--- src/rtl/chess_key_conditioner_if.sv ---
// Key bundle between the raw pushbutton pins and the chess layout/cursor matrix.
// The raw inputs are active-low keys and an active-high lock switch. The outputs use the matrix convention.
interface chess_key_conditioner_if;
   logic       KeyLeftRaw;
   logic       KeyRightRaw;
   logic       KeyUpRaw;
   logic       KeyDownRaw;
   logic       LockSwitchRaw;
   logic       KeyLeft;
   logic       KeyRight;
   logic       KeyUp;
   logic       KeyDown;
   logic       LockSwitch;
   logic [1:0] ActiveKey;
   logic       Repeating;

   modport master (
      output KeyLeftRaw, KeyRightRaw, KeyUpRaw, KeyDownRaw, LockSwitchRaw,
      input  KeyLeft, KeyRight, KeyUp, KeyDown, LockSwitch, ActiveKey, Repeating
   );

   modport slave (
      input  KeyLeftRaw, KeyRightRaw, KeyUpRaw, KeyDownRaw, LockSwitchRaw,
      output KeyLeft, KeyRight, KeyUp, KeyDown, LockSwitch, ActiveKey, Repeating
   );
endinterface

--- src/rtl/chess_key_conditioner.sv ---
// Synchronises and debounces the navigation keys and the lock switch.
// It turns a held key into one move pulse followed by auto-repeat pulses (0 = ON).
module chess_key_conditioner #(
   parameter int unsigned DEBOUNCE_TICKS = 2,
   parameter int unsigned REPEAT_DELAY   = 5,
   parameter int unsigned REPEAT_PERIOD  = 2,
   parameter int unsigned CNT_WIDTH      = 4
) (
   input logic                    OutClock,
   input logic                    resetApp,
   chess_key_conditioner_if.slave keys
);
   localparam int unsigned NUM_IN   = 5;
   localparam int unsigned NUM_KEYS = 4;
   localparam int unsigned LOCK_IDX = 4;

   localparam logic [NUM_IN-1:0]    REL_LEVEL = 5'b01111;
   localparam logic [CNT_WIDTH-1:0] CNT_ONE   = CNT_WIDTH'(1);
   localparam logic [CNT_WIDTH-1:0] DEB_MAX   = CNT_WIDTH'(DEBOUNCE_TICKS);
   localparam logic [CNT_WIDTH-1:0] DELAY_LD  = CNT_WIDTH'(REPEAT_DELAY - 1);
   localparam logic [CNT_WIDTH-1:0] PERIOD_LD = CNT_WIDTH'(REPEAT_PERIOD - 1);

   typedef enum logic [1:0] {IDLE, HOLD, REPEAT} state_t;

   logic [NUM_IN-1:0]    raw;
   logic [NUM_IN-1:0]    sync1;
   logic [NUM_IN-1:0]    sync2;
   logic [NUM_IN-1:0]    stable;
   logic [CNT_WIDTH-1:0] deb_cnt [NUM_IN];
   logic [NUM_KEYS-1:0]  pressed;
   logic [1:0]           prio_key;

   state_t               state;
   logic [CNT_WIDTH-1:0] rpt_cnt;
   logic [NUM_KEYS-1:0]  key_out;
   logic [1:0]           active;
   logic                 repeating;
   logic                 lock_out;

   // Bits 0..3 are Left, Right, Up and Down, so a bit index is also the key code.
   assign raw = {keys.LockSwitchRaw, keys.KeyDownRaw, keys.KeyUpRaw,
                 keys.KeyRightRaw, keys.KeyLeftRaw};

   always_ff @(posedge OutClock or posedge resetApp) begin
      if (resetApp) begin
         sync1 <= REL_LEVEL;
         sync2 <= REL_LEVEL;
      end else begin
         sync1 <= raw;
         sync2 <= sync1;
      end
   end

   // The stable level flips only after the count of differing samples has reached DEBOUNCE_TICKS.
   always_ff @(posedge OutClock or posedge resetApp) begin
      if (resetApp) begin
         stable <= REL_LEVEL;
         for (int unsigned i = 0; i < NUM_IN; i++) deb_cnt[i] <= '0;
      end else begin
         for (int unsigned i = 0; i < NUM_IN; i++) begin
            if (sync2[i] == stable[i]) begin
               deb_cnt[i] <= '0;
            end else if (deb_cnt[i] >= DEB_MAX) begin
               stable[i]  <= sync2[i];
               deb_cnt[i] <= '0;
            end else begin
               deb_cnt[i] <= deb_cnt[i] + CNT_ONE;
            end
         end
      end
   end

   assign pressed = ~stable[NUM_KEYS-1:0];

   // Left has the highest priority, then Right, Up and Down.
   always_comb begin
      prio_key = 2'd0;
      for (int i = NUM_KEYS - 1; i >= 0; i--) begin
         if (pressed[i]) prio_key = 2'(i);
      end
   end

   always_ff @(posedge OutClock or posedge resetApp) begin
      if (resetApp) begin
         state     <= IDLE;
         rpt_cnt   <= '0;
         key_out   <= '1;
         active    <= 2'd0;
         repeating <= 1'b0;
         lock_out  <= 1'b0;
      end else begin
         key_out  <= '1;
         lock_out <= stable[LOCK_IDX];
         case (state)
            IDLE: begin
               if (|pressed) begin
                  active    <= prio_key;
                  key_out   <= ~(4'b0001 << prio_key);
                  rpt_cnt   <= DELAY_LD;
                  repeating <= 1'b1;
                  state     <= HOLD;
               end
            end
            HOLD, REPEAT: begin
               if (!pressed[active]) begin
                  repeating <= 1'b0;
                  state     <= IDLE;
               end else if (rpt_cnt == '0) begin
                  key_out <= ~(4'b0001 << active);
                  rpt_cnt <= PERIOD_LD;
                  state   <= REPEAT;
               end else begin
                  rpt_cnt <= rpt_cnt - CNT_ONE;
               end
            end
            default: begin
               repeating <= 1'b0;
               state     <= IDLE;
            end
         endcase
      end
   end

   assign keys.KeyLeft    = key_out[0];
   assign keys.KeyRight   = key_out[1];
   assign keys.KeyUp      = key_out[2];
   assign keys.KeyDown    = key_out[3];
   assign keys.LockSwitch = lock_out;
   assign keys.ActiveKey  = active;
   assign keys.Repeating  = repeating;
endmodule

--- src/flat_wrapper.sv ---
// flat-port wrapper written by rule: the top's interface ports become plain ports
module chess_key_conditioner_flat 
#(
   parameter int unsigned DEBOUNCE_TICKS = 2,
   parameter int unsigned REPEAT_DELAY   = 5,
   parameter int unsigned REPEAT_PERIOD  = 2,
   parameter int unsigned CNT_WIDTH      = 4
)
  (OutClock, resetApp, keys_KeyLeftRaw, keys_KeyRightRaw, keys_KeyUpRaw, keys_KeyDownRaw, keys_LockSwitchRaw, keys_KeyLeft, keys_KeyRight, keys_KeyUp, keys_KeyDown, keys_LockSwitch, keys_ActiveKey, keys_Repeating);
  chess_key_conditioner_if keys_i ();
  input logic OutClock;
  input logic resetApp;
  input wire logic [$bits(keys_i.KeyLeftRaw)-1:0] keys_KeyLeftRaw;
  input wire logic [$bits(keys_i.KeyRightRaw)-1:0] keys_KeyRightRaw;
  input wire logic [$bits(keys_i.KeyUpRaw)-1:0] keys_KeyUpRaw;
  input wire logic [$bits(keys_i.KeyDownRaw)-1:0] keys_KeyDownRaw;
  input wire logic [$bits(keys_i.LockSwitchRaw)-1:0] keys_LockSwitchRaw;
  output wire logic [$bits(keys_i.KeyLeft)-1:0] keys_KeyLeft;
  output wire logic [$bits(keys_i.KeyRight)-1:0] keys_KeyRight;
  output wire logic [$bits(keys_i.KeyUp)-1:0] keys_KeyUp;
  output wire logic [$bits(keys_i.KeyDown)-1:0] keys_KeyDown;
  output wire logic [$bits(keys_i.LockSwitch)-1:0] keys_LockSwitch;
  output wire logic [$bits(keys_i.ActiveKey)-1:0] keys_ActiveKey;
  output wire logic [$bits(keys_i.Repeating)-1:0] keys_Repeating;
  assign keys_i.KeyLeftRaw = keys_KeyLeftRaw;
  assign keys_i.KeyRightRaw = keys_KeyRightRaw;
  assign keys_i.KeyUpRaw = keys_KeyUpRaw;
  assign keys_i.KeyDownRaw = keys_KeyDownRaw;
  assign keys_i.LockSwitchRaw = keys_LockSwitchRaw;
  assign keys_KeyLeft = keys_i.KeyLeft;
  assign keys_KeyRight = keys_i.KeyRight;
  assign keys_KeyUp = keys_i.KeyUp;
  assign keys_KeyDown = keys_i.KeyDown;
  assign keys_LockSwitch = keys_i.LockSwitch;
  assign keys_ActiveKey = keys_i.ActiveKey;
  assign keys_Repeating = keys_i.Repeating;
  chess_key_conditioner #(.DEBOUNCE_TICKS(DEBOUNCE_TICKS), .REPEAT_DELAY(REPEAT_DELAY), .REPEAT_PERIOD(REPEAT_PERIOD), .CNT_WIDTH(CNT_WIDTH)) u_core (.OutClock(OutClock), .resetApp(resetApp), .keys(keys_i));
endmodule
--- config.mk ---
export PLATFORM = asap7
export DESIGN_NAME = chess_key_conditioner_flat
export DESIGN_NICKNAME = d
export VERILOG_FILES = /design/src/rtl/chess_key_conditioner_if.sv /design/src/rtl/chess_key_conditioner.sv /design/src/flat_wrapper.sv
export SDC_FILE = /design/constraint.sdc
export NUM_CORES = 1
export LEC_CHECK = 0
export ABC_AREA = 0
export BUFFER_PORTS_ARGS = -buffer_cell BUFx2_ASAP7_75t_R
export CAP_MARGIN = 20
export CORE_AREA = 2.5 2.5 9.2 14.3
export CORNER = TC
export CTS_BUF_LIST = BUFx16f_ASAP7_75t_R
export CTS_CLUSTER_SIZE = 24
export DETAILED_ROUTE_END_ITERATION = 10
export DIE_AREA = 0 0 11.7 16.8
export PLACE_DENSITY = 0.56
export SLEW_MARGIN = 20
export SYNTH_ARGS = -nofsm -noshare
export SYNTH_HDL_FRONTEND = slang
export SYNTH_SLANG_ARGS = --single-unit
--- constraint.sdc ---
# times in ps, capacitances in fF
create_clock -name OutClock -period 240 [get_ports OutClock]
set_input_delay 36 -clock OutClock [delete_from_list [all_inputs] [get_ports OutClock]]
set_output_delay 36 -clock OutClock [all_outputs]
set_load 10 [all_outputs]
==> reports/qor.yml, run 1 <==
run_status:
  outcome: "finished clean"
yosys:
  netlist.area_leader.share_pct: 56.2
  synth_area_per_cell_um2: 0.158
  ys_seq_elements: 39
  ys_types: 30
  synth_top_cell_by_area: "DFFASRHQNx1"
  synthTopCellsByArea: "DFFASRHQNx1 56%, INVx1 5.7%, OA21x2 4.7%, AND3x1 4.0%, XOR2x2 3.7%"
  yosysWarnings: 1
  syn_area_um2: 26.3
  synthesis.instances: 167
  synth-seq-area-share_pct: 56.2
sta:
  final_hold_viol_count: 0
  slew_violations: 0
  rsz0062_at_grt: "no"
  finalSetupViolCount: 0
  relSlewSlack_pct: 73.4
  hold_ws_ps: 14.0
  worstMarginPinSlew_ps: 85.2
  fin_crit_sh_pct: 96.4
  min_period_ps: 231
  fin_skew_ps: 2.16
  fmax_mhz: 4320
min_path:
  min_path_type: "input pin to asynchronous set/reset pin"
cells_and_area:
  fin_nets: 246
  area_growth_pct: 29.8
  final_cell_mix: "39 x DFFASRHQNx1, 39 x TIEHIx1, 34 x INVx1"
  drive_gt1_share_pct: 30.4
  diodes: 0
  post-route-util_pct: 45.3
  final_cells: 324
grt:
  grt_pass1_wl_um: 707
  grtUsageTotal_pct: 2.81
  grt_overflow: 0
  grt_max_degree: 17
  grt_pass1_vias: 1560
placed_design:
  hpwl_um: 335
  numPortBuffers: 14
  place.gp.congestion: 0.497
  dp_cells: 310
setup_path:
  worstPathMaxFanout: 9
  path_class: "flop to flop"
  worstSetupEndpointType: "flop"
  worstPathRequired_ps: 262
  cp-start-kind: "flop"
  worstPathArrival_ps: 253
floorplanning:
  start_util_pct: 34.9
  design.core.area_um2: 75.3
  rows: 42
  fp.dieArea_um2: 197
  die_x_um: 11.7
  die_h_um: 16.8
  pin_count: 15
clocking:
  htreeDepth: 2
  clock_latency_ps: 40
  clk_path_buf_depth: 2
  clock-sinks: 39
  cts_root_buffer: "BUFx16f"
  cts-buffers-inserted: 5
  cts_tree: "built"
  clk_pin_slew_ps: 10
power_and_ir_drop:
  powerDensity_nw_per_um2: 30200
  power_leakage_nw: 21.4
  ir_worst_vdd_mv: 5.91
  total_power_w: 0.00103
detailed_routing:
  drt-total-wl_um: 426
  ant_nets: 0
  drt_pass1_iterations: 2
  initialDrtViolationCount: 50
  drt-wirelength-per-cell_um: 1.31
  route.detailed.drc: 0
  vias: 1644
  vias_per_cell: 5.07
run:
  timing.max_cap.violations: 0
## power by group
part | switching [W] | internal (W)
clock | 0.0000792 | 0.000148
sequential | 0.0000511 | 0.000269
combinational | 0.000264 | 0.000221
total | 0.000394 | 0.000637
## path summary, 6_finish.rpt
| check | slack, ps | startpoint | endpoint | cells past startpoint |
|---|---|---|---|---|
| hold / removal | 14 | resetApp | u_core.deb_cnt[13]$_DFF_PP0_ | 2 |
| hold reg to reg | 46 | u_core.sync1[3]$_DFF_PP1_ | u_core.sync2[3]$_DFF_PP1_ | 1 |
| setup reg to reg | 9 | u_core.keys.ActiveKey[1]$_DFFE_PP0P_ | u_core.rpt_cnt[1]$_DFFE_PP0P_ | 5 |
| min in group OutClock | 15 | keys_KeyDownRaw | u_core.sync1[3]$_DFF_PP1_ | 2 |
| max in group asynchronous | 147 | resetApp | u_core.key_out[1]$_DFF_PP1_ | 3 |
| setup / recovery | 9 | u_core.keys.ActiveKey[1]$_DFFE_PP0P_ | u_core.rpt_cnt[1]$_DFFE_PP0P_ | 5 |
## critical path, stage by stage, from the launching register on
cell and delay (ps):
DFFASRHQNx1 57, BUFx3 26, NAND2x1 10, OA211x2 54
NOR3x1 30, AO211x2 36
## layout make-up
class / count / area [um^2]
tap: 84 / 2.45
inverter: 35 / 1.57
tie: 39 / 1.71
sequential: 39 / 14.8
clock inverter: 3 / 0.190
fill: 422 / 41.2
clock buffer: 5 / 1.60
multi-input combinational: 85 / 9.08
timing repair buffer: 34 / 2.76
## layer usage
layer | global-route usage (%) | wire, um | vias to the layer above
M1 | - | - | 645
M2 | 4.80 | 145 | 945
M3 | 6.13 | 239 | 43
M4 | 1.43 | 26 | 11
M5 | 1.28 | 14 | 0
M6 | 0 | 0 | 0
M7 | 0 | 0 | -
## logic make-up after synthesis
family,share of synthesized area [%]
DFF,56.2
buffers and inverters,9.14
xor gates and xnor gates,4.27
other,0.166
AOI/OAI and AO/OA,13.4
and+or+nand+nor,16.9
## Yosys cell counts
cell type     n
OR2x2         1
AO221x1       1
AOI22x1       1
XNOR2x2       1
NAND2x1      10
AOI21x1       1
AO21x1        4
OAI21x1       3
AO22x1        1
INVx1        34
NAND3x1       1
NOR3x1        2
OA21x2       12
AND4x1        2
AO211x2       1
NOR2x1        2
OR5x1         1
OR3x1         7
DFFASRHQNx1  39
OA211x2       4
BUFx6f        4
AND2x2        5
BUFx2         2
BUFx4f        1
TIEHIx1       1
OR4x1         4
INVx3         1
XOR2x2        6
AO32x1        3
AND3x1       12
## registers in the layout, summed over array words and instances, names as in the netlist
name                    cells
u_core.keys.LockSwitch      1
u_core.key_out              4
u_core.keys.ActiveKey       2
u_core.state                2
u_core.keys.Repeating       1
u_core.rpt_cnt              4
u_core.sync1                5
u_core.sync2                5
u_core.stable               5
u_core.deb_cnt             10
## through the flow
step | setup slack, ps | TNS, ps | instance area, um^2
after global routing | 2.64 | 0 | 34.1
after detailed placement | 16.9 | 0 | 31.9
after CTS | 10.3 | 0 | 34.1
final | 8.66 | 0 | 34.1
after floorplan | -4.92 | -13.3 | 28.0
after global placement | 19.3 | 0 | 31.9
## what timing repair did
item	CTS	global route
hold buffers	5	0
setup endpoints to repair	1	0
gates resized for setup	0	0
hold endpoints to repair	5	0
setup buffers	1	0
No activity file was read; power rests on OpenSTA's default activity.
==> run 2, diff against run 1 <==
RECOVER_POWER = 50   (was default)
==> run 2 against run 1 <==
  * Via count about the same
  * Sequential power barely moved
  * Global-route usage did not move
  * Sequential share of layout area grew 0.13 points
  * Fmax is 0.37% higher
==> reports/qor.yml, run 2 (synthesis gave the netlist of run 1 again) <==
run_status:
  outcome: "finished clean"
cells_and_area:
  diodes: 0
  multi_input_area_um2: 9.08
  final_cell_mix: "39 x DFFASRHQNx1, 39 x TIEHIx1, 35 x INVx1"
  area_growth_pct: 29.4
  nFillCells: 421
  seq_area_um2: 14.8
  fin_nets: 246
  drive_gt1_share_pct: 30.0
  regMostFlops: "u_core.deb_cnt"
  largest_register_ffs: 10
setup_path:
  path_class: "flop to flop"
  worstPathArrival_ps: 252
  cp-start-kind: "flop"
  cp_slowest_stage_delay_ps: 57
  worstPathMaxFanout: 9
  cp_slowest_cell: "DFFASRHQNx1"
  crit_chain: "BUFx3 > NAND2x1 > OA211x2 > NOR3x1 > AO211x2"
  rr_worst_depth: 5
  worstSetupEndpointType: "flop"
  worstPathRequired_ps: 262
min_path:
  holdPathStages: 2
  min_path_type: "input pin to flop"
sta:
  fin_crit_sh_pct: 96.0
  finalSetupViolCount: 0
  worstMarginPinSlew_ps: 160
  fin_tns_setup_ps: 0
  relSlewSlack_pct: 50.0
  final_hold_viol_count: 0
  rsz0062_at_grt: "no"
  slew_violations: 0
  fin_skew_ps: 2.16
  min_period_ps: 230
  postLayoutSetupSlackWorst_ps: 9.51
  fmax_mhz: 4340
run:
  timing.max_cap.violations: 0
detailed_routing:
  drt-total-wl_um: 424
  drt_pass1_iterations: 2
  drt-wirelength-per-cell_um: 1.31
  route.detailed.drc: 0
  vias_per_cell: 5.08
  initialDrtViolationCount: 46
  ant_nets: 0
  vias: 1645
grt:
  grtUsageTotal_pct: 2.81
  grt_overflow: 0
  grt_pass1_wl_um: 707
  grt_pass1_vias: 1560
  grt_max_degree: 17
floorplanning:
  fp.dieArea_um2: 197
  die_x_um: 11.7
  die_h_um: 16.8
  design.core.area_um2: 75.3
  pin_count: 15
  start_util_pct: 34.9
  rows: 42
clocking:
  clk_pin_slew_ps: 10
  cts_tree: "built"
  clock-sinks: 39
  cts-buffers-inserted: 5
  cts_root_buffer: "BUFx16f"
  clk_path_buf_depth: 2
  htreeDepth: 2
  clock_latency_ps: 40
power_and_ir_drop:
  ir_worst_vdd_mv: 5.91
  powerDensity_nw_per_um2: 30300
  power_leakage_nw: 21.2
placed_design:
  numPortBuffers: 14
  place.gp.congestion: 0.497
  post-place-ws_ps: 16.9
  hpwl_um: 335
==> run 2: cell count changes in the layout (fill, tap and decap cells not counted) <==
| cell | previous run | this run |
|---|---|---|
| BUFx3 | 14 | 13 |
| INVx1 | 34 | 35 |
| BUFx2 | 19 | 21 |
| INVx2 | 1 | 0 |
| BUFx6f | 1 | 0 |
==> run 2: timing repair <==
| item | 4_1_cts | 5_1_grt |
|---|---|---|
| hold endpoints to repair | 5 | 0 |
| setup endpoints to repair | 1 | 0 |
| resized for setup | 0 | 0 |
| hold buffers | 5 | 0 |
| setup buffers | 1 | 0 |
==> run 2: metal layers <==
metal  wire length (um)  vias to the layer above  GRT usage, %  part of all wire, %
M7                    0                        -             0                    0
M6                    0                        0             0                    0
M5                   14                        0          1.28                  3.3
M4                   26                       11          1.43                  6.1
M3                  238                       40          6.13                   56
M2                  144                      949          4.80                   34
M1                    -                      645             -                    -
==> run 2: area by class of cell <==
| class | count | share of cell area [%] |
|---|---|---|
| inverters | 35 | 4.58 |
| tie cells | 39 | 5.01 |
| clock buffers | 5 | 4.71 |
| well taps | 84 | 7.19 |
| flip-flops and latches | 39 | 43.4 |
| clock inverters | 3 | 0.557 |
| repair buffers | 34 | 7.84 |
| multi-input cells | 85 | 26.7 |
==> run 2: critical path: cells and delay by family (launching register included) <==
kind / cells / cell delay, ps
buf+inv: 1 / 25
flops: 1 / 57
compound gates: 2 / 89
simple gates: 2 / 40
==> run 2: final timing paths <==
path	to	start	slack [ps]
max reg2reg	u_core.rpt_cnt[1]$_DFFE_PP0P_	u_core.keys.ActiveKey[1]$_DFFE_PP0P_	10
min	u_core.sync1[3]$_DFF_PP1_	keys_KeyDownRaw	15
max in group asynchronous	u_core.key_out[1]$_DFF_PP1_	resetApp	79
min reg2reg	u_core.sync2[3]$_DFF_PP1_	u_core.sync1[3]$_DFF_PP1_	46
max	u_core.rpt_cnt[1]$_DFFE_PP0P_	u_core.keys.ActiveKey[1]$_DFFE_PP0P_	10
min in group asynchronous	u_core.deb_cnt[13]$_DFF_PP0_	resetApp	32
==> run 2: power by group <==
part	switching (W)	internal (W)	leakage (nW)
Combinational	0.000263	0.000220	11.6
Clock	0.0000789	0.000148	2.74
Sequential	0.0000513	0.000269	6.87
Total	0.000393	0.000637	21.2
==> run 2: per-stage QoR <==
step | hold WS, ps | total power, W | instances | area (um^2) | util [%]
after floorplan | 25.6 | 0.000742 | 205 | 28.0 | -
after global placement | 41.4 | 0.000802 | 310 | 31.9 | 42.4
after detailed placement | 41.5 | 0.000804 | 310 | 31.9 | 42.4
after CTS | 12.9 | 0.00104 | 324 | 34.1 | 45.3
after global routing | 13.4 | 0.00107 | 324 | 34.0 | 45.2
final | 14.9 | 0.00103 | 324 | 34.0 | 45.2
==> run 3, diff against run 2 <==
ABC_CLOCK_PERIOD_IN_PS = 190   (was default)
CELL_PAD_IN_SITES_DETAIL_PLACEMENT = 1   (was default)
CELL_PAD_IN_SITES_GLOBAL_PLACEMENT = 1   (was default)
PLACE_DENSITY = 0.66   (was 0.56)
clock period = 190 ps   (was 240 ps; I/O delays follow)
==> run 3 against run 2 <==
  * The flow now finishes with violations (setup timing)
  * Wire length up 22%
  * Core utilization up 4.1 points
  * Clock-buffer cell count unchanged
  * Die area unchanged
  * Non-clock buffer count up 21
  * Cell count up 7.1%
  * Worst setup slack worse by 41 ps
  * Clock skew up 0.83 ps
  * Clock power up 28%
  * Final area up 9.0%
  * Fmax up 4.0%
  * First-iteration DRC count down 54%
  * Critical path type unchanged
  * Highest routed layer unchanged
==> reports/qor.yml, run 3 (synthesis gave the netlist of run 1 again) <==
clocking:
  clock_latency_ps: 41
  clk_pin_slew_ps: 11
  clk_path_buf_depth: 2
  cts_tree: "built"
  cts_root_buffer: "BUFx16f"
  htreeDepth: 2
  clock-sinks: 39
  cts-buffers-inserted: 5
min_path:
  holdPathStages: 2
  min_path_type: "input pin to flop"
  min-delay-start: "keys_KeyLeftRaw"
cells_and_area:
  largest_register_ffs: 10
  final_cell_mix: "39 x DFFASRHQNx1, 39 x TIEHIx1, 32 x INVx1"
  area_growth_pct: 41.0
  fin_nets: 269
  diodes: 0
  drive_gt1_share_pct: 38.4
  regMostFlops: "u_core.deb_cnt"
  nFillCells: 508
  final_cells: 347
grt:
  grt_overflow: 0
  grt_pass1_wl_um: 861
  grt_max_degree: 13
  grtUsageTotal_pct: 3.47
  grt_pass1_vias: 1830
setup_path:
  crit_chain: "INVx3 > OA211x2 > OR3x1 > AO32x1"
  path_depth: 4
  worstPathMaxFanout: 5
  cp_slowest_cell: "DFFASRHQNx1"
  startpoint: "u_core.keys.ActiveKey[0]$_DFFE_PP0P_"
  cp_top_family: "compound AO/OA/AOI/OAI gates"
  worstPathRequired_ps: 224
  cp_slowest_stage_delay_ps: 75
  worstPathArrival_ps: 256
  reg2reg_slack_ps: -32
  cp-start-kind: "flop"
  r2r-start: "u_core.keys.ActiveKey[0]$_DFFE_PP0P_"
  rr_worst_depth: 4
  critPathBufInv: 1
  worstSetupEndpointType: "flop"
  path_class: "flop to flop"
power_and_ir_drop:
  ir_worst_vdd_mv: 8.21
  powerDensity_nw_per_um2: 39700
  power_leakage_nw: 25.6
sta:
  postLayoutSetupSlackWorst_ps: -31.6
  hold_ws_ps: 7.01
  finalSetupViolCount: 19
  rsz0062_at_grt: "yes"
  fin_skew_ps: 2.99
  min_period_ps: 222
  slew_violations: 0
  fmax_mhz: 4510
  relSlewSlack_pct: 66.1
  fin_crit_sh_pct: 117
  final_hold_viol_count: 0
  worstMarginPinSlew_ps: 109
detailed_routing:
  drt_pass1_iterations: 3
  ant_nets: 0
  drt-total-wl_um: 518
  initialDrtViolationCount: 21
  drt-wirelength-per-cell_um: 1.49
  route.detailed.drc: 0
  vias_per_cell: 5.10
  vias: 1771
floorplanning:
  fp.dieArea_um2: 197
  die_h_um: 16.8
  start_util_pct: 34.9
  rows: 42
  design.core.area_um2: 75.3
  pin_count: 15
  die_x_um: 11.7
placed_design:
  numPortBuffers: 14
  place.gp.congestion: 0.513
  hpwl_um: 381
  dp_cells: 324
run:
  timing.max_cap.violations: 0
run_status:
  outcome: "finished with violations"
  failed_checks: "setup timing"
-- run 3: cell types whose count changed in the layout (fill, tap and decap cells not counted), moves of 2 or more --
cell,delta
NAND2x2,+2
INVx4,+2
INVx1,-3
NAND2x1,-2
BUFx6f,+8
OA211x2,+2
BUFx3,+13
INVx2,+2
-- run 3: path summary, 6_finish.rpt --
kind                                                       to
worst max-delay path            u_core.rpt_cnt[3]$_DFFE_PP0P_
worst min-delay path                u_core.sync1[0]$_DFF_PP1_
worst max register to register  u_core.rpt_cnt[3]$_DFFE_PP0P_
worst min register to register      u_core.sync2[2]$_DFF_PP1_
max in group asynchronous         u_core.key_out[1]$_DFF_PP1_
min in group asynchronous         u_core.deb_cnt[9]$_DFF_PP0_
-- run 3: through the flow --
step                      worst slack, ps  util (%)  total power, W  instance area [um^2]  setup TNS [ps]
after floorplan                     -54.9         -        0.000938                  28.0            -506
after detailed placement            -34.4      44.0         0.00107                  33.1            -292
after CTS                           -32.2      48.8         0.00146                  36.8            -335
after global placement              -30.6      44.0         0.00106                  33.1            -264
after global routing                -38.0      49.3         0.00153                  37.1            -456
final                               -31.6      49.3         0.00147                  37.1            -348
-- run 3: layer usage --
layer  vias up  routed length [um]  global-route usage, %
M1         697                   -                      -
M2         989                 169                   5.59
M3          61                 286                   7.66
M4          24                  29                   1.57
M5           0                  32                   2.00
M6           0                   0                      0
M7           -                   0                      0
-- run 3: what timing repair did --
item                       in CTS  in global routing
hold endpoints to repair        5                  2
pin swaps                       8                  6
hold buffers                    5                  1
cloned                          2                  0
setup endpoints to repair      14                 18
gates resized for setup        19                  5
setup buffers                   5                  2
-- run 3: worst register-to-register path: stages (launching register included) --
cell	delay (ps)
DFFASRHQNx1	75
INVx3	16
OA211x2	51
OR3x1	41
AO32x1	34
-- run 3: layout make-up --
class	count	area [um^2]	area share, %
clock buffers	5	1.60	4.32
clock inverters	3	0.204	0.550
inverters	35	1.63	4.40
multi-input cells	87	9.56	25.8
flip-flops and latches	39	14.8	39.8
well taps	84	2.45	6.60
tie cells	39	1.71	4.60
repair buffers	55	5.16	13.9
-- run 3: report_power, final --
part           total [W]  switching (W)  internal, W
Sequential      0.000404      0.0000645     0.000339
Combinational   0.000781       0.000388     0.000393
Clock           0.000289       0.000103     0.000187
